<file path="config.mk">
export PLATFORM = asap7
export DESIGN_NAME = decoder_scan
export DESIGN_NICKNAME = d
export VERILOG_FILES = /design/src/rtl/decoder_scan.sv
export SDC_FILE = /design/constraint.sdc
export NUM_CORES = 1
export LEC_CHECK = 0
export ABC_CLOCK_PERIOD_IN_PS = 315
export BUFFER_PORTS_ARGS = -buffer_cell BUFx2_ASAP7_75t_R
export CAP_MARGIN = 20
export CORE_AREA = 1 1 6.2 6.4
export CORNER = BC
export DETAILED_ROUTE_END_ITERATION = 8
export DIE_AREA = 0 0 7.2 7.4
export PLACE_DENSITY_LB_ADDON = 0.08
export SLEW_MARGIN = 25
export SYNTH_ARGS = -nofsm -noshare
export SYNTH_HDL_FRONTEND = slang
export SYNTH_SLANG_ARGS = --single-unit
</file>
<file path="constraint.sdc">
# times in ps, capacitances in fF
create_clock -name clk -period 315 [get_ports clk]
set_clock_uncertainty 15 [all_clocks]
set_input_delay 31.5 -clock clk [delete_from_list [all_inputs] [get_ports clk]]
set_output_delay 31.5 -clock clk [all_outputs]
set_load 10 [all_outputs]
</file>
<file path="src/rtl/decoder_scan.sv">
// decoder_scan: registered N-to-2^N decoder with active-low one-hot outputs
// and an auto-scan mode that steps the index at a programmable rate.
// Optional feature macro: DECODER_SCAN_PINGPONG_EN (bounce at the endpoints
// instead of wrapping; dir is then latched only on load, rst or mode=0).
module decoder_scan #(
   parameter int N   = 3,
   parameter int DIV = 4
) (
   input  logic              clk,
   input  logic              rst,
   input  logic              en_n,
   input  logic              mode,
   input  logic              dir,
   input  logic              load,
   input  logic [N-1:0]      sel,
   output logic [2**N-1:0]   y,
   output logic [N-1:0]      idx,
   output logic              wrap
);

   localparam int W  = 2**N;
   localparam int CW = (DIV > 1) ? $clog2(DIV) : 1;
   localparam logic [CW-1:0] CNT_MAX = CW'(DIV - 1);
   localparam logic [N-1:0]  IDX_MAX = {N{1'b1}};

   logic [CW-1:0] cnt, cnt_nx;
   logic          dir_r, dir_nx;
   logic [N-1:0]  idx_nx;
   logic          wrap_nx;
   logic [W-1:0]  y_nx;

   // Active-low one-hot decode of an index.
   function automatic logic [W-1:0] decode(input logic [N-1:0] i);
      logic [W-1:0] oh;
      oh    = '0;
      oh[i] = 1'b1;
      return ~oh;
   endfunction

   // Next-state selection in priority order: load, freeze, direct, scan.
   always_comb begin
      idx_nx  = idx;
      cnt_nx  = cnt;
      dir_nx  = dir_r;
      wrap_nx = 1'b0;
      if (load) begin
         idx_nx = sel;
         cnt_nx = '0;
         dir_nx = dir;
      end else if (en_n) begin
         // frozen: hold index, prescaler and direction
      end else if (!mode) begin
         idx_nx = sel;
         cnt_nx = '0;
         dir_nx = dir;
      end else begin
`ifndef DECODER_SCAN_PINGPONG_EN
         dir_nx = dir;
`endif
         if (cnt == CNT_MAX) begin
            cnt_nx = '0;
`ifdef DECODER_SCAN_PINGPONG_EN
            // At an endpoint reverse and step back inward.
            if (!dir_r) begin
               if (idx == IDX_MAX) begin
                  idx_nx  = idx - 1'b1;
                  dir_nx  = 1'b1;
                  wrap_nx = 1'b1;
               end else begin
                  idx_nx = idx + 1'b1;
               end
            end else begin
               if (idx == '0) begin
                  idx_nx  = idx + 1'b1;
                  dir_nx  = 1'b0;
                  wrap_nx = 1'b1;
               end else begin
                  idx_nx = idx - 1'b1;
               end
            end
`else
            // Modular step; the index arithmetic wraps naturally.
            if (!dir_r) begin
               idx_nx  = idx + 1'b1;
               wrap_nx = (idx == IDX_MAX);
            end else begin
               idx_nx  = idx - 1'b1;
               wrap_nx = (idx == '0);
            end
`endif
         end else begin
            cnt_nx = cnt + 1'b1;
         end
      end
      // y tracks the next index so y and idx always change together.
      y_nx = en_n ? {W{1'b1}} : decode(idx_nx);
   end

   // State register with synchronous reset.
   always_ff @(posedge clk) begin
      if (rst) begin
         idx   <= '0;
         cnt   <= '0;
         dir_r <= 1'b0;
         y     <= {W{1'b1}};
         wrap  <= 1'b0;
      end else begin
         idx   <= idx_nx;
         cnt   <= cnt_nx;
         dir_r <= dir_nx;
         y     <= y_nx;
         wrap  <= wrap_nx;
      end
   end

endmodule

</file>
==> out/qor.csv, run 1 <==
metric,value,unit
synthToLayoutAreaGrowth,16.7,%
worstPathMaxFanout,7,
fin_crit,203,ps
htree_num_levels,1,
drcViolationCount,0,
drv_slew,0,
power_frac_seq,44.0,%
place_congestion,0.487,
hold_ws,1.59,ps
vias,1016,
cts-root-buf,BUFx2,
grt_max_degree,18,
outcome,completed,
path_clk_slew,19,ps
cp_slowest_cell,DFFHQNx1,
worst_slew_pin_slew,53.8,ps
numClockSinks,15,
cts_resized,0,
power.leakage,0.00957,uW
synth_area,13.8,um^2
postCtsSetupBuffers,0,
cts_buffers,3,
arrival,221,ps
pwr_density_cell,11000,nW/um^2
crit_path_start_kind,flip-flop,
wl,235,um
wl_per_cell,1.39,um
min_from,rst,
critPathLaunch,cnt[0]$_SDFFE_PP0N_,
p_total,177,uW
dieArea,53.3,um^2
avgViaCountPerCell,6.01,
yosys_warnings,1,
ys_seq_area_share,31.7,%
die_h,7.40,um
clk_latency,33,ps
critical_path_class,flip-flop to flip-flop,
fill_cells,152,
rsz0062_at_grt,false,
row_count,19,
cp_data_required_time,332,ps
synth_cell_types,31,
drive_above_1_share,38.2,%
start_util,52.4,%
min_path_type,primary input to flip-flop,
max-vdd-ir-drop,4090,uV
grt_use_total,5.99,%
grt_first_pass_wirelength,406,um
path_delay_family,simple AND/OR/NAND/NOR gates,
io_buffers,20,
crit_buf_inv,0,
n_antenna_cell,0,
drv_cap,0,
ys_seq_elements,15,
critPathCaptureType,flip-flop,
cts_tree,built,
hpwl,189,um
final_nets,141,
drtAntennaViolNets,0,
clockPowerShare,32.7,%
coreArea,26.3,um^2
rr_startpoint,cnt[0]$_SDFFE_PP0N_,
overflow,0,
synthCells,113,
slew_headroom,83.2,%
p_switching,52.4,uW
io_pins,21,
post-route-period-util,64.6,%
combPwrFrac,23.3,%
final_hold_viol_count,0,
crit_chain,"OR2x6, OR5x1, AO31x2, OR4x1, OR3x2",
synth_nets,122,
netSwitchingFraction,29.6,%
grt_pass1_vias,1013,
fmax,4910,MHz
syn_avg_cell_area,0.122,um^2
die_w,7.20,um
p_int,125,uW
hold_buffers,0,
crit_path_max_incr_delay,56,ps
finalSetupTns,0,ps
setup_viol,0,
drtPass1Iterations,2,
clockBufferDepth,2,
first_iter_violations,13,
-- kinds of logic (layout without fill, tap and decap cells) --
| family | count (synthesis) | after routing | share of synthesized area (%) |
|---|---|---|---|
| simple gates | 36 | 36 | 25.4 |
| compound gates | 33 | 33 | 29.2 |
| buf+inv | 28 | 46 | 12.5 |
| flops | 15 | 15 | 31.7 |
| xor+xnor | 1 | 1 | 1.27 |
-- metrics by stage --
step,setup WS (ps),utilization [%],std cells,cell area [um^2]
after global placement,107,59.4,165,15.6
final,112,61.2,169,16.1
after floorplan,115,-,113,13.8
after CTS,112,61.2,169,16.1
after detailed placement,107,59.4,165,15.6
after global routing,107,61.2,169,16.1
-- worst register-to-register path, stage delays in order (launching register included) --
cell and delay [ps]:
DFFHQNx1 56, OR2x6 27, OR5x1 35, AO31x2 17
OR4x1 30, OR3x2 25
-- metal layers --
layer / vias up / track usage [%] / wire [um]
M3: 60 / 13.0 / 117
M7: - / 0 / 0
M5: 0 / 1.84 / 6
M4: 10 / 2.79 / 28
M2: 521 / 11.5 / 83
M6: 0 / 0 / 0
M1: 425 / - / -
-- cell usage in the layout (no fill, tap or decap) --
cell / netlist / layout
OR2x2: 3 / 3
AND5x1: 1 / 1
OR4x1: 5 / 5
INVx1: 19 / 19
NOR2x1: 3 / 3
AOI221x1: 1 / 1
INVx2: 3 / 3
AND2x2: 4 / 4
AO221x1: 1 / 1
OR4x2: 1 / 1
OA21x2: 6 / 6
OR3x1: 7 / 7
DFFHQNx1: 15 / 15
OR3x4: 1 / 1
OA211x2: 2 / 2
OR2x6: 1 / 1
BUFx2: 1 / 23
BUFx12: 0 / 1
OAI21x1: 2 / 2
NAND2x1: 2 / 2
AO21x1: 13 / 13
AND4x1: 1 / 1
AND3x1: 4 / 4
XNOR2x1: 1 / 1
AOI21x1: 3 / 3
AOI211x1: 1 / 1
OR3x2: 1 / 1
OR5x1: 2 / 2
AO211x2: 1 / 1
AO31x2: 3 / 3
-- power by group through the flow --
stage | combinational [uW] | sequential (uW) | clock (uW)
after detailed placement | 41.1 | 80.8 | 0
after global routing | 42.6 | 78.1 | 60.8
final | 41.2 | 78.0 | 58.0
after global placement | 41.0 | 80.8 | 0
after CTS | 41.2 | 77.9 | 59.1
after floorplan | 37.3 | 79.5 | 0
-- registers in the layout, indices dropped and copies added, names as in the netlist --
signal	count
wrap	1
idx	3
dir_r	1
cnt	2
y	8
-- area by class of cell --
type	instances	area [um^2]	area share (%)
inverter	22	1.01	6.25
tap	38	1.11	6.88
timing repair buffer	20	1.46	9.06
clock buffer	4	0.452	2.81
multi-input combinational	70	7.70	47.8
sequential	15	4.37	27.2
-- cell usage after synthesis --
cell type,n,area [um^2]
BUFx2,1,0.0729
OR5x1,2,0.233
AO21x1,13,1.14
OR3x1,7,0.612
INVx1,19,0.831
AND2x2,4,0.350
AOI211x1,1,0.175
AO221x1,1,0.146
OAI21x1,2,0.233
AND4x1,1,0.102
OR3x4,1,0.131
XNOR2x1,1,0.175
AOI21x1,3,0.350
OR4x2,1,0.117
AND5x1,1,0.117
OR2x2,3,0.262
AO31x2,3,0.700
AND3x1,4,0.350
AOI221x1,1,0.204
OR4x1,5,0.510
OA21x2,6,0.612
BUFx4,2,0.204
OR2x6,1,0.175
DFFHQNx1,15,4.37
NAND2x1,2,0.175
OR3x2,1,0.102
OA211x2,2,0.233
BUFx6f,3,0.437
AO211x2,1,0.233
INVx2,3,0.175
NOR2x1,3,0.262
-- path summary, 6_finish.rpt --
path	to	slack, ps	cells after the start
setup / recovery	y[6]$_SDFF_PP1_	112	5
hold / removal	idx[1]$_SDFF_PP0_	2	3
setup reg to reg	y[6]$_SDFF_PP1_	112	5
hold reg to reg	cnt[1]$_SDFFE_PP0N_	46	1
No activity file was read; power rests on OpenSTA's default activity.
==> run 2, diff against run 1 <==
--- a/config.mk
+++ b/config.mk
@@ -5,13 +5,14 @@
 export SDC_FILE = /design/constraint.sdc
 export NUM_CORES = 1
 export LEC_CHECK = 0
-export ABC_CLOCK_PERIOD_IN_PS = 315
+export ABC_AREA = 1
+export ABC_CLOCK_PERIOD_IN_PS = 170
 export BUFFER_PORTS_ARGS = -buffer_cell BUFx2_ASAP7_75t_R
 export CAP_MARGIN = 20
-export CORE_AREA = 1 1 6.2 6.4
+export CORE_AREA = 1 1 6.3 6.5
 export CORNER = BC
 export DETAILED_ROUTE_END_ITERATION = 8
-export DIE_AREA = 0 0 7.2 7.4
+export DIE_AREA = 0 0 7.3 7.5
 export PLACE_DENSITY_LB_ADDON = 0.08
 export SLEW_MARGIN = 25
 export SYNTH_ARGS = -nofsm -noshare
==> constraint.sdc (replaced) <==
# times in ps, capacitances in fF
create_clock -name clk -period 170 [get_ports clk]
set_clock_uncertainty 15 [all_clocks]
set_input_delay 17 -clock clk [delete_from_list [all_inputs] [get_ports clk]]
set_output_delay 17 -clock clk [all_outputs]
set_load 10 [all_outputs]
==> out/qor.csv, run 2 <==
metric,value,unit
outcome,"complete, but fails checks",
violations,negative setup slack,
drive_above_1_share,43.9,%
place_congestion,0.469,
layout_setup_ws,-13.2,ps
overflow,0,
setup_viol,9,
synth_nets,115,
final_nets,158,
cts_tree,built,
grt_first_pass_wirelength,405,um
ys_seq_area_share,33.8,%
clockPowerShare,31.2,%
synthArstFlopShare,0,%
r2r_slack,-13,ps
synthToLayoutAreaGrowth,36.3,%
dpl.cell_count,181,
wl_per_cell,1.23,um
numClockSinks,15,
io_buffers,20,
first_iter_violations,2,
grt_max_degree,10,
hold_path_depth,3,
synth_top_cells_by_count,"20 x INVx1, 15 x DFFHQNx1, 10 x NAND3x1",
synth.most_common_cell,INVx1,
die_w,7.30,um
layout_common_cells,"25 x BUFx2, 19 x INVx1, 19 x BUFx3",
drcViolationCount,0,
final_common_cell,BUFx2,
critPathCaptureType,flip-flop,
yosysTopAreaCell,DFFHQNx1,
yosys_warnings,1,
clockBufferDepth,2,
postCtsSetupBuffers,0,
drtAntennaViolNets,0,
cp_data_required_time,176,ps
grt_use_total,5.85,%
placed_cell_area,16.9,um^2
row_count,20,
min_from,dir,
post-route-period-util,108,%
n_antenna_cell,0,
clk_latency,32,ps
die_h,7.50,um
reg2reg_depth,9,
dieArea,54.8,um^2
hold_ws,1.28,ps
arrival,189,ps
cts_buffers,3,
synthCells,106,
combPwrFrac,28.1,%
seq_area,4.42,um^2
hold_end,dir_r$_SDFFE_PP0P_,
crit_path_start_kind,flip-flop,
synth_ff_type,DFFHQNx1,
max-vdd-ir-drop,8150,uV
path_clk_slew,21,ps
power.leakage,0.0108,uW
p_int,240,uW
synth_top_area_share,33.8,%
largest_register,y,
fin_crit,183,ps
ys_seq_elements,15,
pwr_density_cell,19800,nW/um^2
rsz0062_at_grt,true,
power_frac_seq,40.6,%
start_util,45.8,%
final_hold_viol_count,0,
worstPathMaxFanout,4,
instances_no_fill,188,
synth_cell_types,22,
r2r-end,y[7]$_SDFF_PP1_,
synthTopCellsByArea,"DFFHQNx1 34%, NAND3x1 12%, OAI21x1 8.1%, INVx1 6.8%, AOI21x1 6.3%",
grt_pass1_vias,953,
syn_avg_cell_area,0.122,um^2
vias,984,
io_pins,21,
hpwl,198,um
min_path_type,primary input to flip-flop,
synth_area,12.9,um^2
wl,232,um
fill_cells,171,
htree_num_levels,1,
drtPass1Iterations,2,
rr_startpoint,dir_r$_SDFFE_PP0P_,
avgViaCountPerCell,5.23,
drv_cap,0,
worst_slew_pin_slew,51.6,ps
critical_path_class,flip-flop to flip-flop,
coreArea,28.3,um^2
dp_slack,-13.8,ps
fin_area,17.6,um^2
drv_slew,0,
top_regs,"y (8), idx (3), cnt (2)",
cts-root-buf,BUFx2,
multi_input_area,6.88,um^2
fmax,5460,MHz
largest_reg_flops,8,
netSwitchingFraction,31.3,%
slew_headroom,83.9,%
p_switching,109,uW
run 2: kinds of logic (layout without fill, tap and decap cells):
group,count (synthesis),count (layout),share of synthesized area (%)
xor+xnor,1,1,1.35
simple gates,33,33,29.3
flops,15,15,33.8
buf+inv,30,72,13.1
compound gates,27,27,22.5
run 2: repair_timing:
| action | 4_1_cts | 5_1_grt |
|---|---|---|
| gates cloned | 0 | 0 |
| endpoints found under the hold margin | 3 | 0 |
| hold buffers | 3 | 0 |
| endpoints found under the setup margin | 9 | 10 |
| gates resized for setup | 1 | 1 |
| pin swaps | 1 | 0 |
run 2: stage by stage:
stage | total power, uW | utilization (%) | TNS [ps]
floorplan | 218 | - | -152
global placement | 243 | 59.9 | -109
detailed placement | 244 | 59.9 | -105
CTS | 350 | 62.3 | -107
global route | 359 | 62.4 | -153
finish | 349 | 62.4 | -105
run 2: power groups by stage:
stage / clock (uW) / combinational, uW / sequential (uW)
detailed placement: 0 / 96.8 / 147
finish: 109 / 98.2 / 142
global route: 114 / 102 / 142
floorplan: 0 / 71.6 / 146
global placement: 0 / 96.3 / 147
CTS: 110 / 98.5 / 142
run 2: how the worst max path moves through the flow:
stage                 endpoint  slack (ps)  cells after the start                start
2_1_floorplan  y[0]$_SDFF_PP1_         -17                      8  cnt[0]$_SDFFE_PP0N_
3_3_place_gp   y[7]$_SDFF_PP1_         -14                      8    idx[1]$_SDFF_PP0_
3_5_place_dp   y[4]$_SDFF_PP1_         -14                      8    idx[1]$_SDFF_PP0_
4_1_cts        y[7]$_SDFF_PP1_         -14                      9   dir_r$_SDFFE_PP0P_
5_1_grt        y[7]$_SDFF_PP1_         -19                      9   dir_r$_SDFFE_PP0P_
6_report       y[7]$_SDFF_PP1_         -13                      9   dir_r$_SDFFE_PP0P_
run 2: layout make-up:
cell class,instances,share of cell area [%]
Multi-Input combinational cell,61,39.0
Sequential cell,15,25.0
Timing Repair Buffer,42,19.3
Inverter,26,7.44
Tap cell,40,6.61
Clock buffer,4,2.56
run 2: layer usage:
| layer | share of wire, % | track usage (%) | wire (um) |
|---|---|---|---|
| M2 | 40 | 13.6 | 93 |
| M3 | 45 | 10.5 | 104 |
| M4 | 10 | 2.53 | 24 |
| M5 | 4.3 | 2.28 | 10 |
| M6 | 0 | 0 | 0 |
| M7 | 0 | 0 | 0 |
run 2: worst max-delay path, stage by stage (launching register included):
cell and delay (ps):
DFFHQNx1 40, BUFx3 17, BUFx3 13, NAND3x1 12, AOI21x1 11, NOR2x1 15, INVx2 7, AOI21x1 9
OAI21x1 18, NAND3x1 13
==> run 3, diff against run 2 <==
--- a/config.mk
+++ b/config.mk
@@ -5,14 +5,13 @@
 export SDC_FILE = /design/constraint.sdc
 export NUM_CORES = 1
 export LEC_CHECK = 0
-export ABC_AREA = 1
 export ABC_CLOCK_PERIOD_IN_PS = 170
 export BUFFER_PORTS_ARGS = -buffer_cell BUFx2_ASAP7_75t_R
 export CAP_MARGIN = 20
-export CORE_AREA = 1 1 6.3 6.5
+export CORE_AREA = 1 1 5.2 8.4
 export CORNER = BC
 export DETAILED_ROUTE_END_ITERATION = 8
-export DIE_AREA = 0 0 7.3 7.5
+export DIE_AREA = 0 0 6.2 9.4
 export PLACE_DENSITY_LB_ADDON = 0.08
 export SLEW_MARGIN = 25
 export SYNTH_ARGS = -nofsm -noshare
==> out/qor.csv, run 3 (synthesis results as in run 1) <==
metric,value,unit
hpwl,257,um
clk_latency,31,ps
final_hold_viol_count,0,
reg2reg_depth,5,
largest_register,y,
m2Wirelength,91,um
wl_m4,18,um
die_w,6.20,um
arrival,204,ps
power_frac_seq,44.6,%
dieArea,58.3,um^2
place_congestion,0.581,
p_total,322,uW
wl_per_cell,1.46,um
crit_path_start_kind,flip-flop,
coreArea,30.3,um^2
layout_setup_ws,-17.3,ps
path_clk_slew,20,ps
start_util,45.5,%
setup_viol,10,
placed_cell_area,18.0,um^2
cp_data_required_time,187,ps
max-vdd-ir-drop,5140,uV
cts-root-buf,BUFx2,
top_regs,"y (8), idx (3), cnt (2)",
wl_m3,189,um
cts_tree,built,
fmax,5340,MHz
pwr_density_cell,16900,nW/um^2
outcome,"complete, but fails checks",
avgViaCountPerCell,5.27,
vias,1101,
cts_buffers,3,
layout_common_cells,"27 x BUFx2, 18 x INVx1, 16 x BUFx3",
overflow,0,
hold_path_depth,4,
finalSetupTns,-126,ps
netSwitchingFraction,32.4,%
fin_crit,187,ps
rsz0062_at_grt,true,
worstPathMaxFanout,5,
drv_cap,0,
violations,negative setup slack,
die_h,9.40,um
grt_use_total,6.82,%
grt_max_degree,15,
drv_slew,0,
power.leakage,0.0123,uW
clockPowerShare,23.5,%
grt_pass1_vias,1121,
critPathCaptureType,flip-flop,
worst_slew_pin_slew,46.6,ps
p_int,218,uW
r2r_slack,-17,ps
p_switching,104,uW
io_buffers,20,
first_iter_violations,3,
combPwrFrac,31.9,%
post-route-period-util,110,%
drtAntennaViolNets,0,
min_path_type,primary input to flip-flop,
synthToLayoutAreaGrowth,38.3,%
grt_first_pass_wirelength,485,um
fin_area,19.1,um^2
dp_slack,-27.3,ps
row_count,27,
final_nets,165,
io_pins,21,
drcViolationCount,0,
slew_headroom,85.4,%
final_common_cell,BUFx2,
clockBufferDepth,2,
largest_reg_flops,8,
drtPass1Iterations,4,
numClockSinks,15,
n_antenna_cell,0,
critical_path_class,flip-flop to flip-flop,
htree_num_levels,1,
drive_above_1_share,51.6,%
wl,305,um
run 3: changes by cell type in the layout (fill, tap and decap cells not counted), sizes merged, moves of 3 or more:
cell / delta
INV: -4
AO21: +6
OR2: +4
OR3: +9
OR4: +6
OAI21: -7
OA21: +4
NOR2: -7
NAND3: -10
AOI21: -4
AO31: +3
run 3: repair_timing:
action,in CTS,in global routing
hold buffers,4,0
setup buffers,2,0
endpoints found under the hold margin,5,0
pin swaps,8,8
endpoints found under the setup margin,11,11
gates cloned,0,0
gates resized for setup,8,1
run 3: per-stage QoR:
stage / utilization (%) / hold slack, ps / std cells
CTS: 62.9 / 1.92 / 209
floorplan: - / 7.03 / 113
global route: 62.9 / 2.23 / 209
finish: 62.9 / 1.84 / 209
global placement: 59.3 / 25.3 / 199
detailed placement: 59.3 / 26.2 / 199
run 3: path summary, 6_finish.rpt:
kind | startpoint | end
worst min-delay path | rst | idx[1]$_SDFF_PP0_
worst max-delay path | idx[0]$_SDFF_PP0_ | y[5]$_SDFF_PP1_
worst max register to register | idx[0]$_SDFF_PP0_ | y[5]$_SDFF_PP1_
worst min register to register | idx[2]$_SDFF_PP0_ | wrap$_SDFF_PP0_
run 3: area by class of cell:
cell class / instances / area (um^2)
Fill cell: 175 / 11.2
Multi-Input combinational cell: 70 / 7.73
Sequential cell: 15 / 4.42
Timing Repair Buffer: 44 / 3.92
Tap cell: 54 / 1.57
Inverter: 22 / 1.14
Clock buffer: 4 / 0.292
run 3: layer usage:
metal	track usage (%)	vias up	share of wire, %
M1	-	474	-
M2	10.2	587	30
M3	17.9	32	62
M4	2.08	8	5.9
M5	1.66	0	2.0
M6	0	0	0
M7	0	-	0
run 3: critical path, cell delays in order, from the launching register on:
cell and delay [ps]:
DFFHQNx2 54, XNOR2x1 21, OR5x1 37, AO21x2 24, AO31x2 17, OR3x1 19
run 3: power groups by stage:
stage,sequential [uW],clock [uW],combinational (uW)
floorplan,148,0,70.8
global placement,149,0,95.3
detailed placement,149,0,95.6
CTS,144,76.2,103
global route,144,79.1,106
finish,144,75.8,103
